<file path="src/rtl/front_panel_pkg.sv">
// Shared definitions for the front-panel loader: FSM state encoding and
// the meaning of the mode switch.
package front_panel_pkg;

    typedef enum logic [2:0] {
        ST_IDLE      = 3'd0,
        ST_LOAD_ADDR = 3'd1,
        ST_WRITE     = 3'd2,
        ST_INC       = 3'd3,
        ST_WAIT_REL  = 3'd4
    } fp_state_t;

    localparam logic MODE_ADDR = 1'b0;
    localparam logic MODE_DATA = 1'b1;

    function automatic logic is_busy_state(input fp_state_t s);
        return (s != ST_IDLE);
    endfunction

endpackage

</file>
<file path="src/rtl/front_panel_loader_if.sv">
// Bundle between the operator panel (switches, button) and the loader,
// plus the memory-side outputs and a debug view of the loader FSM.
interface front_panel_loader_if #(
    parameter int WORD_SIZE  = 8,
    parameter int ADDR_WIDTH = 8
);
    import front_panel_pkg::*;

    logic                  btn_raw;
    logic                  mode;
    logic [WORD_SIZE-1:0]  sw_in;
    logic [ADDR_WIDTH-1:0] addr;
    logic [WORD_SIZE-1:0]  wr_data;
    // wr_en is a single-cycle strobe with no back-pressure: memory must take
    // wr_data at addr on the cycle it is high; addr and wr_data are stable then.
    logic                  wr_en;
    logic                  busy;
    fp_state_t             state;

    modport master (
        output btn_raw, mode, sw_in,
        input  addr, wr_data, wr_en, busy, state
    );

    modport slave (
        input  btn_raw, mode, sw_in,
        output addr, wr_data, wr_en, busy, state
    );

endinterface

</file>
<file path="src/rtl/button_debounce.sv">
// Synchronizes and debounces a bouncy active-high button and emits a
// one-cycle pulse on each accepted press.
module button_debounce #(
    parameter int DEBOUNCE_CYCLES = 16
) (
    input  logic clk,
    input  logic rst_n,
    input  logic raw,
    output logic level,
    output logic rise_pulse
);

    localparam int CW = $clog2(DEBOUNCE_CYCLES + 3);
    localparam logic [CW-1:0] CNT_LAST = CW'(DEBOUNCE_CYCLES - 1);
    // Arming needs more low samples than the reset-cleared synchronizer can
    // fake, so a button held across reset is never seen as a fresh press.
    localparam logic [CW-1:0] ARM_LAST = CW'(DEBOUNCE_CYCLES + 1);

    logic          sync1;
    logic          sync2;
    logic [CW-1:0] cnt;
    logic [CW-1:0] arm_cnt;
    logic          armed;
    logic          differ;
    logic          flip;

    assign differ = (sync2 != level);
    assign flip   = differ && (cnt == CNT_LAST);

    always_ff @(posedge clk or negedge rst_n) begin
        if (!rst_n) begin
            sync1 <= 1'b0;
            sync2 <= 1'b0;
        end else begin
            sync1 <= raw;
            sync2 <= sync1;
        end
    end

    always_ff @(posedge clk or negedge rst_n) begin
        if (!rst_n) begin
            cnt        <= '0;
            level      <= 1'b0;
            rise_pulse <= 1'b0;
        end else begin
            rise_pulse <= flip && sync2 && armed;
            if (!differ) begin
                cnt <= '0;
            end else if (flip) begin
                cnt   <= '0;
                level <= sync2;
            end else begin
                cnt <= cnt + CW'(1);
            end
        end
    end

    always_ff @(posedge clk or negedge rst_n) begin
        if (!rst_n) begin
            arm_cnt <= '0;
            armed   <= 1'b0;
        end else if (!armed) begin
            if (sync2) begin
                arm_cnt <= '0;
            end else if (arm_cnt == ARM_LAST) begin
                armed <= 1'b1;
            end else begin
                arm_cnt <= arm_cnt + CW'(1);
            end
        end
    end

endmodule

</file>
<file path="src/rtl/front_panel_loader.sv">
// Front-panel loader: a debounced deposit button either latches an address
// or writes a data word, then auto-increments the address.
module front_panel_loader
    import front_panel_pkg::*;
#(
    parameter int WORD_SIZE       = 8,
    parameter int ADDR_WIDTH      = 8,
    parameter int DEBOUNCE_CYCLES = 16,
    parameter int AUTO_INC        = 1
) (
    input  logic                 clk,
    input  logic                 rst_n,
    front_panel_loader_if.slave  bus
);

    localparam logic [ADDR_WIDTH-1:0] ADDR_ONE = ADDR_WIDTH'(1);

    logic                  level;
    logic                  press;
    fp_state_t             state;
    logic [ADDR_WIDTH-1:0] addr_q;
    logic [WORD_SIZE-1:0]  data_q;
    logic                  wr_en_q;
    logic                  busy_q;

    button_debounce #(
        .DEBOUNCE_CYCLES(DEBOUNCE_CYCLES)
    ) u_debounce (
        .clk        (clk),
        .rst_n      (rst_n),
        .raw        (bus.btn_raw),
        .level      (level),
        .rise_pulse (press)
    );

    // Outputs are registered on entry to a state, so each state's action is
    // visible for exactly the cycle the FSM sits in it.
    always_ff @(posedge clk or negedge rst_n) begin
        if (!rst_n) begin
            state   <= ST_IDLE;
            addr_q  <= '0;
            data_q  <= '0;
            wr_en_q <= 1'b0;
            busy_q  <= 1'b0;
        end else begin
            wr_en_q <= 1'b0;
            case (state)
                ST_IDLE: begin
                    if (press) begin
                        busy_q <= 1'b1;
                        if (bus.mode == MODE_ADDR) begin
                            state  <= ST_LOAD_ADDR;
                            addr_q <= bus.sw_in[ADDR_WIDTH-1:0];
                        end else begin
                            state   <= ST_WRITE;
                            data_q  <= bus.sw_in;
                            wr_en_q <= 1'b1;
                        end
                    end
                end
                ST_LOAD_ADDR: begin
                    state <= ST_WAIT_REL;
                end
                ST_WRITE: begin
                    state <= ST_INC;
                    if (AUTO_INC != 0) begin
                        addr_q <= addr_q + ADDR_ONE;
                    end
                end
                ST_INC: begin
                    state <= ST_WAIT_REL;
                end
                ST_WAIT_REL: begin
                    if (!level) begin
                        state  <= ST_IDLE;
                        busy_q <= 1'b0;
                    end
                end
                default: begin
                    state  <= ST_IDLE;
                    busy_q <= 1'b0;
                end
            endcase
        end
    end

    assign bus.addr    = addr_q;
    assign bus.wr_data = data_q;
    assign bus.wr_en   = wr_en_q;
    assign bus.busy    = busy_q;
    assign bus.state   = state;

endmodule
</file>
<file path="src/flat_wrapper.sv">
// flat-port wrapper written by rule: the top's interface ports become plain ports
module front_panel_loader_flat import front_panel_pkg::*;
#(
    parameter int WORD_SIZE       = 8,
    parameter int ADDR_WIDTH      = 8,
    parameter int DEBOUNCE_CYCLES = 16,
    parameter int AUTO_INC        = 1
)
  (clk, rst_n, bus_btn_raw, bus_mode, bus_sw_in, bus_addr, bus_wr_data, bus_wr_en, bus_busy, bus_state);
  front_panel_loader_if #(.WORD_SIZE(WORD_SIZE), .ADDR_WIDTH(ADDR_WIDTH)) bus_i ();
  input  logic clk;
  input  logic rst_n;
  input wire logic [$bits(bus_i.btn_raw)-1:0] bus_btn_raw;
  input wire logic [$bits(bus_i.mode)-1:0] bus_mode;
  input wire logic [$bits(bus_i.sw_in)-1:0] bus_sw_in;
  output wire logic [$bits(bus_i.addr)-1:0] bus_addr;
  output wire logic [$bits(bus_i.wr_data)-1:0] bus_wr_data;
  output wire logic [$bits(bus_i.wr_en)-1:0] bus_wr_en;
  output wire logic [$bits(bus_i.busy)-1:0] bus_busy;
  output wire logic [$bits(bus_i.state)-1:0] bus_state;
  assign bus_i.btn_raw = bus_btn_raw;
  assign bus_i.mode = bus_mode;
  assign bus_i.sw_in = bus_sw_in;
  assign bus_addr = bus_i.addr;
  assign bus_wr_data = bus_i.wr_data;
  assign bus_wr_en = bus_i.wr_en;
  assign bus_busy = bus_i.busy;
  assign bus_state = bus_i.state;
  front_panel_loader #(.WORD_SIZE(WORD_SIZE), .ADDR_WIDTH(ADDR_WIDTH), .DEBOUNCE_CYCLES(DEBOUNCE_CYCLES), .AUTO_INC(AUTO_INC)) u_core (.clk(clk), .rst_n(rst_n), .bus(bus_i));
endmodule
</file>
<file path="config.mk">
export PLATFORM = ihp-sg13g2
export DESIGN_NAME = front_panel_loader_flat
export DESIGN_NICKNAME = d
export VERILOG_FILES = /design/src/rtl/front_panel_pkg.sv /design/src/rtl/front_panel_loader_if.sv /design/src/rtl/button_debounce.sv /design/src/rtl/front_panel_loader.sv /design/src/flat_wrapper.sv
export SDC_FILE = /design/constraint.sdc
export NUM_CORES = 1
export LEC_CHECK = 0
export BUFFER_PORTS_ARGS = -buffer_cell sg13g2_buf_2
export CORE_MARGIN = 20
export CORE_UTILIZATION = 49
export CTS_CLUSTER_DIAMETER = 150
export DETAILED_ROUTE_END_ITERATION = 12
export PLACE_DENSITY = 0.76
export SLEW_MARGIN = 30
export SYNTH_ARGS = -nofsm -noshare
export SYNTH_HDL_FRONTEND = slang
export SYNTH_SLANG_ARGS = --single-unit
</file>
<file path="constraint.sdc">
create_clock -name clk -period 0.94 [get_ports clk]
set_input_delay 0.047 -clock clk [delete_from_list [all_inputs] [get_ports clk]]
set_output_delay 0.047 -clock clk [all_outputs]
set_load 0.05 [all_outputs]
</file>
==> flow_metrics.env, run 1 <==
export IMPL_antenna_found_initial=0
export IMPL_drcViolationCount=0
export IMPL_synthCells=157
export IMPL_grt_pass1_wl_mm=8.58
export IMPL_synth_area_mm2=0.00296
export IMPL_final_common_cell="buf_2"
export IMPL_gr_total_overflow=0
export IMPL_drt_iter0_drc=70
export IMPL_cp_data_arrival_time_ns=1.03
export IMPL_cap_violations=0
export IMPL_drv_slew=0
export IMPL_power_w=0.00292
export IMPL_vias=1429
export IMPL_crit_type="flip-flop to flip-flop"
export IMPL_wl_per_cell_um=24.1
export IMPL_period_minus_slack_ns=0.924
export IMPL_dpl_instance_area_mm2=0.00337
export IMPL_critPathRequiredTime_ns=1.04
export IMPL_start_util_pct=53.4
export IMPL_synth_flop_cell="dfrbpq_1"
export IMPL_io_pins=33
export IMPL_ys_seq_elements=36
export IMPL_cts_sinks=36
export IMPL_grt_max_degree=9
export IMPL_crit_path_end_kind="flip-flop"
export IMPL_clockBufferDepth=2
export IMPL_antenna_cells=0
export IMPL_ctsRootBufferMaster="buf_4"
export IMPL_drv_fanout=0
export IMPL_port_buffers=32
export IMPL_clk_pin_slew_ns=0.05
export IMPL_skew_ns=0.00733
export IMPL_place_congestion=0.514
export IMPL_cp_max_fo=6
export IMPL_hp_class="primary input to flip-flop"
export IMPL_areaGrowthSynthToFinish_pct=25.3
export IMPL_synth_fp_nets=169
export IMPL_cts_tree="done"
export IMPL_vias_per_cell=6.06
export IMPL_ff2ff_path_depth=6
export IMPL_outcome="finished, final reports clean"
export IMPL_critPathLaunchType="flip-flop"
export IMPL_fin_tns_setup_ns=0
export IMPL_mostFrequentLayoutCells="36 x buf_2, 32 x buf_1, 28 x dfrbpq_1"
export IMPL_syn_mean_instance_area_um2=18.9
export IMPL_p_per_area_mw_per_mm2=788
export IMPL_track_usage_pct=5.64
export IMPL_rsz0062_at_grt="true"
export IMPL_seq_area_frac_synth_pct=59.5
export IMPL_worstMarginPinSlew_ns=0.220
export IMPL_power_leakage_nw=137
export IMPL_hold_viol_final=0
export IMPL_hpwl_mm=4.18
export IMPL_synth_distinct_cells=30
export IMPL_min_period_over_period_pct=98.3
export IMPL_clock_latency_ns=0.22
export IMPL_peakVddDrop_mv=8.89
export IMPL_routed_wl_mm=5.69
export IMPL_die_w_um=118
export IMPL_min_path_cells=3
export IMPL_placeableCoreArea_mm2=0.00555
export IMPL_num_nets_final=243
export IMPL_whs_ns=0.0159
export IMPL_setup_viol=0
export IMPL_rows=19
export IMPL_drtPass1Iterations=4
export IMPL_grt_pass1_vias=1349
export IMPL_dieArea_mm2=0.0139
export IMPL_fin_area_mm2=0.00371
export IMPL_htreeDepth=3
export IMPL_post_route_util_pct=66.9
export IMPL_drive_gt1_share_pct=27.1
export IMPL_fmax_ghz=1.08
export IMPL_final_antenna_net_count=0
export IMPL_fp_dieH_um=118
export IMPL_slew_headroom_pct=91.2
export IMPL_synth_warnings=1
export IMPL_cts_buffers_inserted=9
export IMPL_tap_cells=0
power breakdown:
group / internal (W) / total, W / switching (W)
Sequential: 0.00206 / 0.00208 / 0.0000184
Clock: 0.000399 / 0.000762 / 0.000363
Combinational: 0.0000356 / 0.0000814 / 0.0000458
Total: 0.00250 / 0.00292 / 0.000427
kinds of logic (layout without fill, tap and decap cells):
logic type | count (synthesis) | in the layout | synth area share [%]
AOI/OAI and AO/OA | 30 | 30 | 10.2
muxes | 8 | 8 | 4.96
DFF | 36 | 36 | 59.5
and+or+nand+nor | 63 | 63 | 19.5
xor gates and xnor gates | 5 | 5 | 2.45
buffers and inverters | 15 | 94 | 3.43
Yosys cell counts (all sizes together), types with 3 or more instances:
| cell | instances | share of area [%] |
|---|---|---|
| dfrbpq | 36 | 60 |
| o21ai | 16 | 4.9 |
| nor2 | 14 | 3.6 |
| nand2 | 12 | 2.9 |
| inv | 10 | 1.9 |
| mux2 | 8 | 5.0 |
| nand3 | 8 | 2.4 |
| nand4 | 6 | 2.2 |
| nor3 | 6 | 2.1 |
| a21oi | 5 | 1.5 |
| buf | 5 | 1.5 |
| a22oi | 4 | 1.5 |
| nand2b | 4 | 1.2 |
| a21o | 3 | 1.3 |
| and4 | 3 | 1.5 |
| nor2b | 3 | 0.92 |
| xor2 | 3 | 1.5 |
critical path: stages (launching register included):
cell and delay, ns:
dfrbpq_2 0.21, or2_1 0.15, a21o_1 0.17, inv_4 0.05, buf_1 0.08, buf_1 0.08, a21oi_2 0.06
cell type report:
type                            instances  area, um^2
Fill cell                             277        1840
Inverter                               10        61.7
Timing Repair Buffer                   68         582
Sequential cell                        36        1780
Multi-Input combinational cell        106        1120
Clock buffer                           12         152
Clock inverter                          4        21.8
repair_timing:
item,4_1_cts,5_1_grt
hold buffers,1,0
endpoints found under the setup margin,1,7
gates resized for setup,1,11
hold endpoints to repair,1,0
pin swaps,0,11
setup buffers,0,15
state kept, by name (all words and copies together), names as in the netlist:
name	flops
u_core.u_debounce.level	1
u_core.bus.state	3
u_core.bus.wr_en	1
u_core.u_debounce.cnt	5
u_core.u_debounce.arm_cnt	5
u_core.u_debounce.sync1	1
u_core.bus.wr_data	8
u_core.u_debounce.rise_pulse	1
u_core.bus.addr	8
u_core.u_debounce.armed	1
u_core.u_debounce.sync2	1
u_core.bus.busy	1
per-stage QoR:
| step | setup slack [ns] | instances |
|---|---|---|
| 6_report | 0.0159 | 236 |
| 4_1_cts | 0.0201 | 221 |
| 5_1_grt | -0.0423 | 236 |
| 3_3_place_gp | 0.0388 | 204 |
| 3_5_place_dp | 0.0125 | 204 |
| 2_1_floorplan | -0.0131 | 157 |
path summary, 6_finish.rpt:
kind                                          from                 endpoint  slack (ns)
max in group asynchronous                    rst_n       u_core.bus.addr[1]        0.60
max                            u_core.bus.state[2]       u_core.bus.addr[2]        0.02
min                                   bus_sw_in[4]       u_core.bus.addr[4]        0.02
max reg2reg                    u_core.bus.state[2]       u_core.bus.addr[2]        0.02
min in group asynchronous                    rst_n    u_core.bus.wr_data[1]        0.16
min reg2reg                u_core.u_debounce.sync1  u_core.u_debounce.sync2        0.20
layer usage:
layer,vias to the layer above,wire [um],part of all wire (%),GRT usage (%)
Metal1,736,-,-,-
Metal2,625,3040,53,15.9
Metal3,66,2260,40,7.75
Metal4,2,379,6.7,0
Metal5,-,7,0.12,0
No activity file was read; power rests on OpenSTA's default activity.
==> run 2: changes to the inputs <==
CORE_ASPECT_RATIO = 1.4   (was default)
PLACE_DENSITY = 0.84   (was 0.76)
SLEW_MARGIN = 20   (was 30)
==> run 2 against run 1 <==
Final area decreased by 3.2%. Clock skew shrank 0.0023 ns. Flip-flop and latch count stayed put. Cell count decreased by 5.9%. Register-to-register slack hardly changed. Total power shrank 0.89%. Critical path depth shrank 2. Utilization is 3.6 points lower. Combinational power decreased by 4.9%. Sequential share of layout area up 1.5 points. Largest power group unchanged. Highest routed layer is now Metal4.
==> flow_metrics.env, run 2 (same netlist as run 1, synthesis figures left out) <==
export IMPL_outcome="finished, final reports clean"
export IMPL_grt_pass1_wl_mm=8.24
export IMPL_io_pins=33
export IMPL_drtPass1Iterations=4
export IMPL_wl_per_cell_um=24.7
export IMPL_cts_sinks=36
export IMPL_clock_latency_ns=0.22
export IMPL_worstMarginPinSlew_ns=0.218
export IMPL_tap_cells=0
export IMPL_fp_dieH_um=132
export IMPL_mostFrequentLayoutCells="35 x buf_2, 29 x dfrbpq_1, 20 x buf_1"
export IMPL_antenna_cells=0
export IMPL_hpwl_mm=4.30
export IMPL_drive_gt1_share_pct=26.6
export IMPL_antenna_found_initial=0
export IMPL_ctsRootBufferMaster="buf_4"
export IMPL_power_w=0.00290
export IMPL_dr_wl_metal3_mm=2.15
export IMPL_p_per_area_mw_per_mm2=806
export IMPL_track_usage_pct=5.56
export IMPL_drt_metal2_wl_mm=2.98
export IMPL_wl_metal4_um=347
export IMPL_critPathRequiredTime_ns=1.04
export IMPL_vias_per_cell=6.28
export IMPL_drcViolationCount=0
export IMPL_post_route_util_pct=63.3
export IMPL_hold_viol_final=0
export IMPL_areaGrowthSynthToFinish_pct=21.3
export IMPL_final_common_cell="buf_2"
export IMPL_critPathLaunchType="flip-flop"
export IMPL_min_period_over_period_pct=99.0
export IMPL_drv_slew=0
export IMPL_period_minus_slack_ns=0.930
export IMPL_dpl_instance_area_mm2=0.00335
export IMPL_cts_tree="done"
export IMPL_start_util_pct=52.2
export IMPL_gr_total_overflow=0
export IMPL_final_antenna_net_count=0
export IMPL_rsz0062_at_grt="true"
export IMPL_multi_input_area_mm2=0.00110
export IMPL_cp_data_arrival_time_ns=1.03
export IMPL_setup_viol=0
export IMPL_seqCellArea_mm2=0.00178
export IMPL_hp_class="primary input to flip-flop"
export IMPL_power_leakage_nw=153
export IMPL_placeableCoreArea_mm2=0.00568
export IMPL_htreeDepth=3
export IMPL_peakVddDrop_mv=18.5
export IMPL_clk_pin_slew_ns=0.04
export IMPL_vias=1394
export IMPL_drv_fanout=0
export IMPL_slew_headroom_pct=91.3
export IMPL_grt_max_degree=9
export IMPL_num_nets_final=229
export IMPL_grt_pass1_vias=1268
export IMPL_crit_path_end_kind="flip-flop"
export IMPL_final_critical_path_setup_slack_ns=0.00968
export IMPL_top_layer_used="Metal4"
export IMPL_place_congestion=0.474
export IMPL_cts_buffers_inserted=9
export IMPL_fmax_ghz=1.07
export IMPL_port_buffers=32
export IMPL_die_w_um=106
export IMPL_cap_violations=0
export IMPL_fill_cells=273
export IMPL_dieArea_mm2=0.0140
export IMPL_clockBufferDepth=2
export IMPL_cp_max_fo=5
export IMPL_drt_iter0_drc=98
export IMPL_dp_slack_ns=0.00557
export IMPL_crit_type="flip-flop to flip-flop"
export IMPL_rows=23
export IMPL_skew_ns=0.00499
export IMPL_fin_area_mm2=0.00359
export IMPL_routed_wl_mm=5.48
[run 2: cell types whose count changed in the layout (fill, tap and decap cells not counted), sizes merged]
cell  delta
buf     -14
[run 2: metal layers]
metal	GRT usage, %	up-vias
Metal4	0	0
Metal5	0	-
Metal2	16.5	618
Metal3	6.89	70
Metal1	-	706
[run 2: what timing repair did]
action | in CTS | in global routing
setup endpoints to repair | 1 | 12
setup buffers | 0 | 5
cloned | 0 | 0
gates resized for setup | 1 | 6
hold buffers | 1 | 0
endpoints found under the hold margin | 1 | 0
pin swaps | 0 | 10
[run 2: per-stage QoR]
stage | std cells | TNS [ns] | hold slack (ns)
floorplan | 157 | -0.0656 | 0.0792
global placement | 200 | 0 | 0.139
detailed placement | 200 | 0 | 0.139
CTS | 217 | 0 | 0.0147
global route | 222 | -0.0274 | 0.0106
finish | 222 | 0 | 0.0288
[run 2: power breakdown]
part | internal (W) | switching, W | total, W
Clock | 0.000399 | 0.000343 | 0.000741
Sequential | 0.00206 | 0.0000176 | 0.00208
Combinational | 0.0000340 | 0.0000433 | 0.0000774
[run 2: worst max-delay path, cell delays in order, from the launching register on]
cell and delay (ns):
dfrbpq_2 0.22, and4_2 0.22, nand4_1 0.17, o21ai_1 0.13, a22oi_1 0.07
[run 2: layout make-up]
type                       instances  share of cell area (%)
clock inverter                     4                   0.606
multi-input combinational        106                    30.6
sequential                        36                    49.4
clock buffer                      12                    4.24
timing repair buffer              54                    13.4
inverter                          10                    1.72
[run 2: worst paths after layout]
kind | from | end | slack [ns] | cells past startpoint
worst max-delay path | u_core.bus.addr[1] | u_core.bus.addr[6] | 0.01 | 4
worst max register to register | u_core.bus.addr[1] | u_core.bus.addr[6] | 0.01 | 4
max in group asynchronous | rst_n | u_core.bus.state[1] | 0.60 | 2
min in group asynchronous | rst_n | u_core.u_debounce.sync1 | 0.06 | 1
worst min-delay path | bus_sw_in[3] | u_core.bus.addr[3] | 0.03 | 3
worst min register to register | u_core.u_debounce.sync1 | u_core.u_debounce.sync2 | 0.20 | 0
==> run 3: changes to the inputs <==
==> constraint.sdc (replaced) <==
create_clock -name clk -period 0.94 [get_ports clk]
set_input_delay 0.188 -clock clk [delete_from_list [all_inputs] [get_ports clk]]
set_output_delay 0.188 -clock clk [all_outputs]
set_load 0.05 [all_outputs]
==> run 3 against run 2 <==
Via count fell by 0.43%. Cell count rose by 0.45%. Largest cell class unchanged. Critical endpoint is now bus_state[1]. Combinational power rose by 7.1%. Worst setup slack improved by 0.045 ns. Utilization rose by 1.4 points. Maximum frequency rose by 5.1%. Critical path type is now flip-flop to primary output. Largest power group unchanged. Count of clock-buffer cells in the layout fell by 2. Global-route usage rose by 0.29 points. Total power barely moved. Highest routed layer unchanged.
==> flow_metrics.env, run 3 (same netlist as run 1, synthesis figures left out) <==
export IMPL_outcome="finished, final reports clean"
export IMPL_grt_pass1_wl_mm=8.55
export IMPL_htreeDepth=3
export IMPL_p_per_area_mw_per_mm2=788
export IMPL_io_pins=33
export IMPL_drive_gt1_share_pct=28.7
export IMPL_crit_path_end_kind="primary output"
export IMPL_peakVddDrop_mv=5.40
export IMPL_fp_dieH_um=132
export IMPL_cts_sinks=36
export IMPL_antenna_cells=0
export IMPL_skew_ns=0.00777
export IMPL_cp_data_arrival_time_ns=0.70
export IMPL_grt_pass1_vias=1299
export IMPL_fill_cells=268
export IMPL_track_usage_pct=5.85
export IMPL_use_metal3_pct=7.60
export IMPL_rows=23
export IMPL_cp_common_cell="buf_8"
export IMPL_crit_type="flip-flop to primary output"
export IMPL_port_buffers=32
export IMPL_max_stage_delay_ns=0.22
export IMPL_place_congestion=0.469
export IMPL_num_nets_final=232
export IMPL_slew_headroom_pct=90.9
export IMPL_critPathRequiredTime_ns=0.75
export IMPL_crit_family="buffers and inverters"
export IMPL_critPathLaunchType="flip-flop"
export IMPL_cp_max_fo=5
export IMPL_path_buf_inv=3
export IMPL_hp_class="primary input to flip-flop"
export IMPL_post_route_util_pct=64.8
export IMPL_setup_viol=0
export IMPL_vias=1388
export IMPL_dieArea_mm2=0.0140
export IMPL_cts_tree="done"
export IMPL_vias_per_cell=6.22
export IMPL_fmax_ghz=1.13
export IMPL_whs_ns=0.0523
export IMPL_routed_wl_mm=5.70
export IMPL_gr_usage_metal4_pct=0
export IMPL_drtPass1Iterations=4
export IMPL_grt_max_degree=9
export IMPL_drcViolationCount=0
export IMPL_hpwl_mm=4.35
export IMPL_areaGrowthSynthToFinish_pct=24.1
export IMPL_slowest_stage="dfrbpq_2"
export IMPL_clk_pin_slew_ns=0.04
export IMPL_ctsRootBufferMaster="buf_4"
export IMPL_power_leakage_nw=151
export IMPL_final_common_cell="buf_2"
export IMPL_cts_hold_buf=0
export IMPL_placeableCoreArea_mm2=0.00568
export IMPL_start_util_pct=52.2
export IMPL_power_w=0.00290
export IMPL_final_antenna_net_count=0
export IMPL_cap_violations=0
export IMPL_hold_viol_final=0
export IMPL_die_w_um=106
export IMPL_wl_per_cell_um=25.6
export IMPL_drv_fanout=0
export IMPL_cts_buffers_inserted=9
export IMPL_grt_use_metal2_pct=16.9
export IMPL_gr_total_overflow=0
export IMPL_worstMarginPinSlew_ns=0.228
export IMPL_drt_iter0_drc=106
export IMPL_fin_tns_setup_ns=0
export IMPL_top_usage_layer="Metal2"
export IMPL_mostFrequentLayoutCells="35 x buf_2, 28 x dfrbpq_1, 16 x o21ai_1, 16 x buf_1"
export IMPL_clockBufferDepth=2
export IMPL_antenna_found_initial=0
export IMPL_clock_latency_ns=0.23
export IMPL_period_minus_slack_ns=0.885
export IMPL_min_period_over_period_pct=94.1
export IMPL_tap_cells=0
export IMPL_cp_cell_sequence="buf_8, buf_2, buf_8"
export IMPL_drv_slew=0
==> run 3: repair_timing <==
action                     in CTS  in global routing
setup endpoints to repair       1                 14
resized for setup               5                  7
pin swaps                       0                  5
setup buffers                   0                  7
==> run 3: layer usage <==
layer	routed length, um	part of all wire (%)	up-vias
Metal5	0	0	-
Metal4	336	5.9	0
Metal3	2110	37	60
Metal2	3250	57	611
Metal1	-	-	717
==> run 3: cell type report <==
| type | instances | area, um^2 | area share (%) |
|---|---|---|---|
| clock buffers | 10 | 138 | 3.75 |
| clock inverters | 4 | 21.8 | 0.592 |
| inverters | 10 | 56.2 | 1.53 |
| multi-input cells | 106 | 1100 | 29.9 |
| flip-flops and latches | 36 | 1780 | 48.4 |
| repair buffers | 57 | 582 | 15.8 |
==> run 3: final timing paths <==
kind | from | endpoint | slack (ns) | cells after the start
max in group asynchronous | rst_n | u_core.bus.wr_data[5] | 0.42 | 2
worst min-delay path | bus_btn_raw | u_core.u_debounce.sync1 | 0.05 | 1
worst min register to register | u_core.u_debounce.sync1 | u_core.u_debounce.sync2 | 0.19 | 0
worst max register to register | u_core.bus.addr[2] | u_core.bus.addr[6] | 0.06 | 4
worst max-delay path | u_core.bus.state[1] | bus_state[1] | 0.06 | 3
min in group asynchronous | rst_n | u_core.u_debounce.cnt[2] | 0.21 | 1
==> run 3: worst reg2reg max path: cells and delay by family, from the launching register on <==
kind | cells | stage delay, ns
flip-flops | 1 | 0.21
AO/OA/AOI/OAI | 2 | 0.21
AND/OR/NAND/NOR | 2 | 0.35
==> run 3: metrics by stage <==
step | cells | area (um^2) | worst slack [ns]
global route | 223 | 3680 | -0.0243
finish | 223 | 3680 | 0.0551
global placement | 202 | 3410 | 0.0432
CTS | 216 | 3600 | 0.0118
detailed placement | 202 | 3410 | 0.0277
floorplan | 157 | 2980 | -0.0131
==> run 3: where the power goes <==
part,internal (W),switching [W]
Sequential,0.00206,0.0000182
Clock,0.000375,0.000357
Combinational,0.0000385,0.0000445
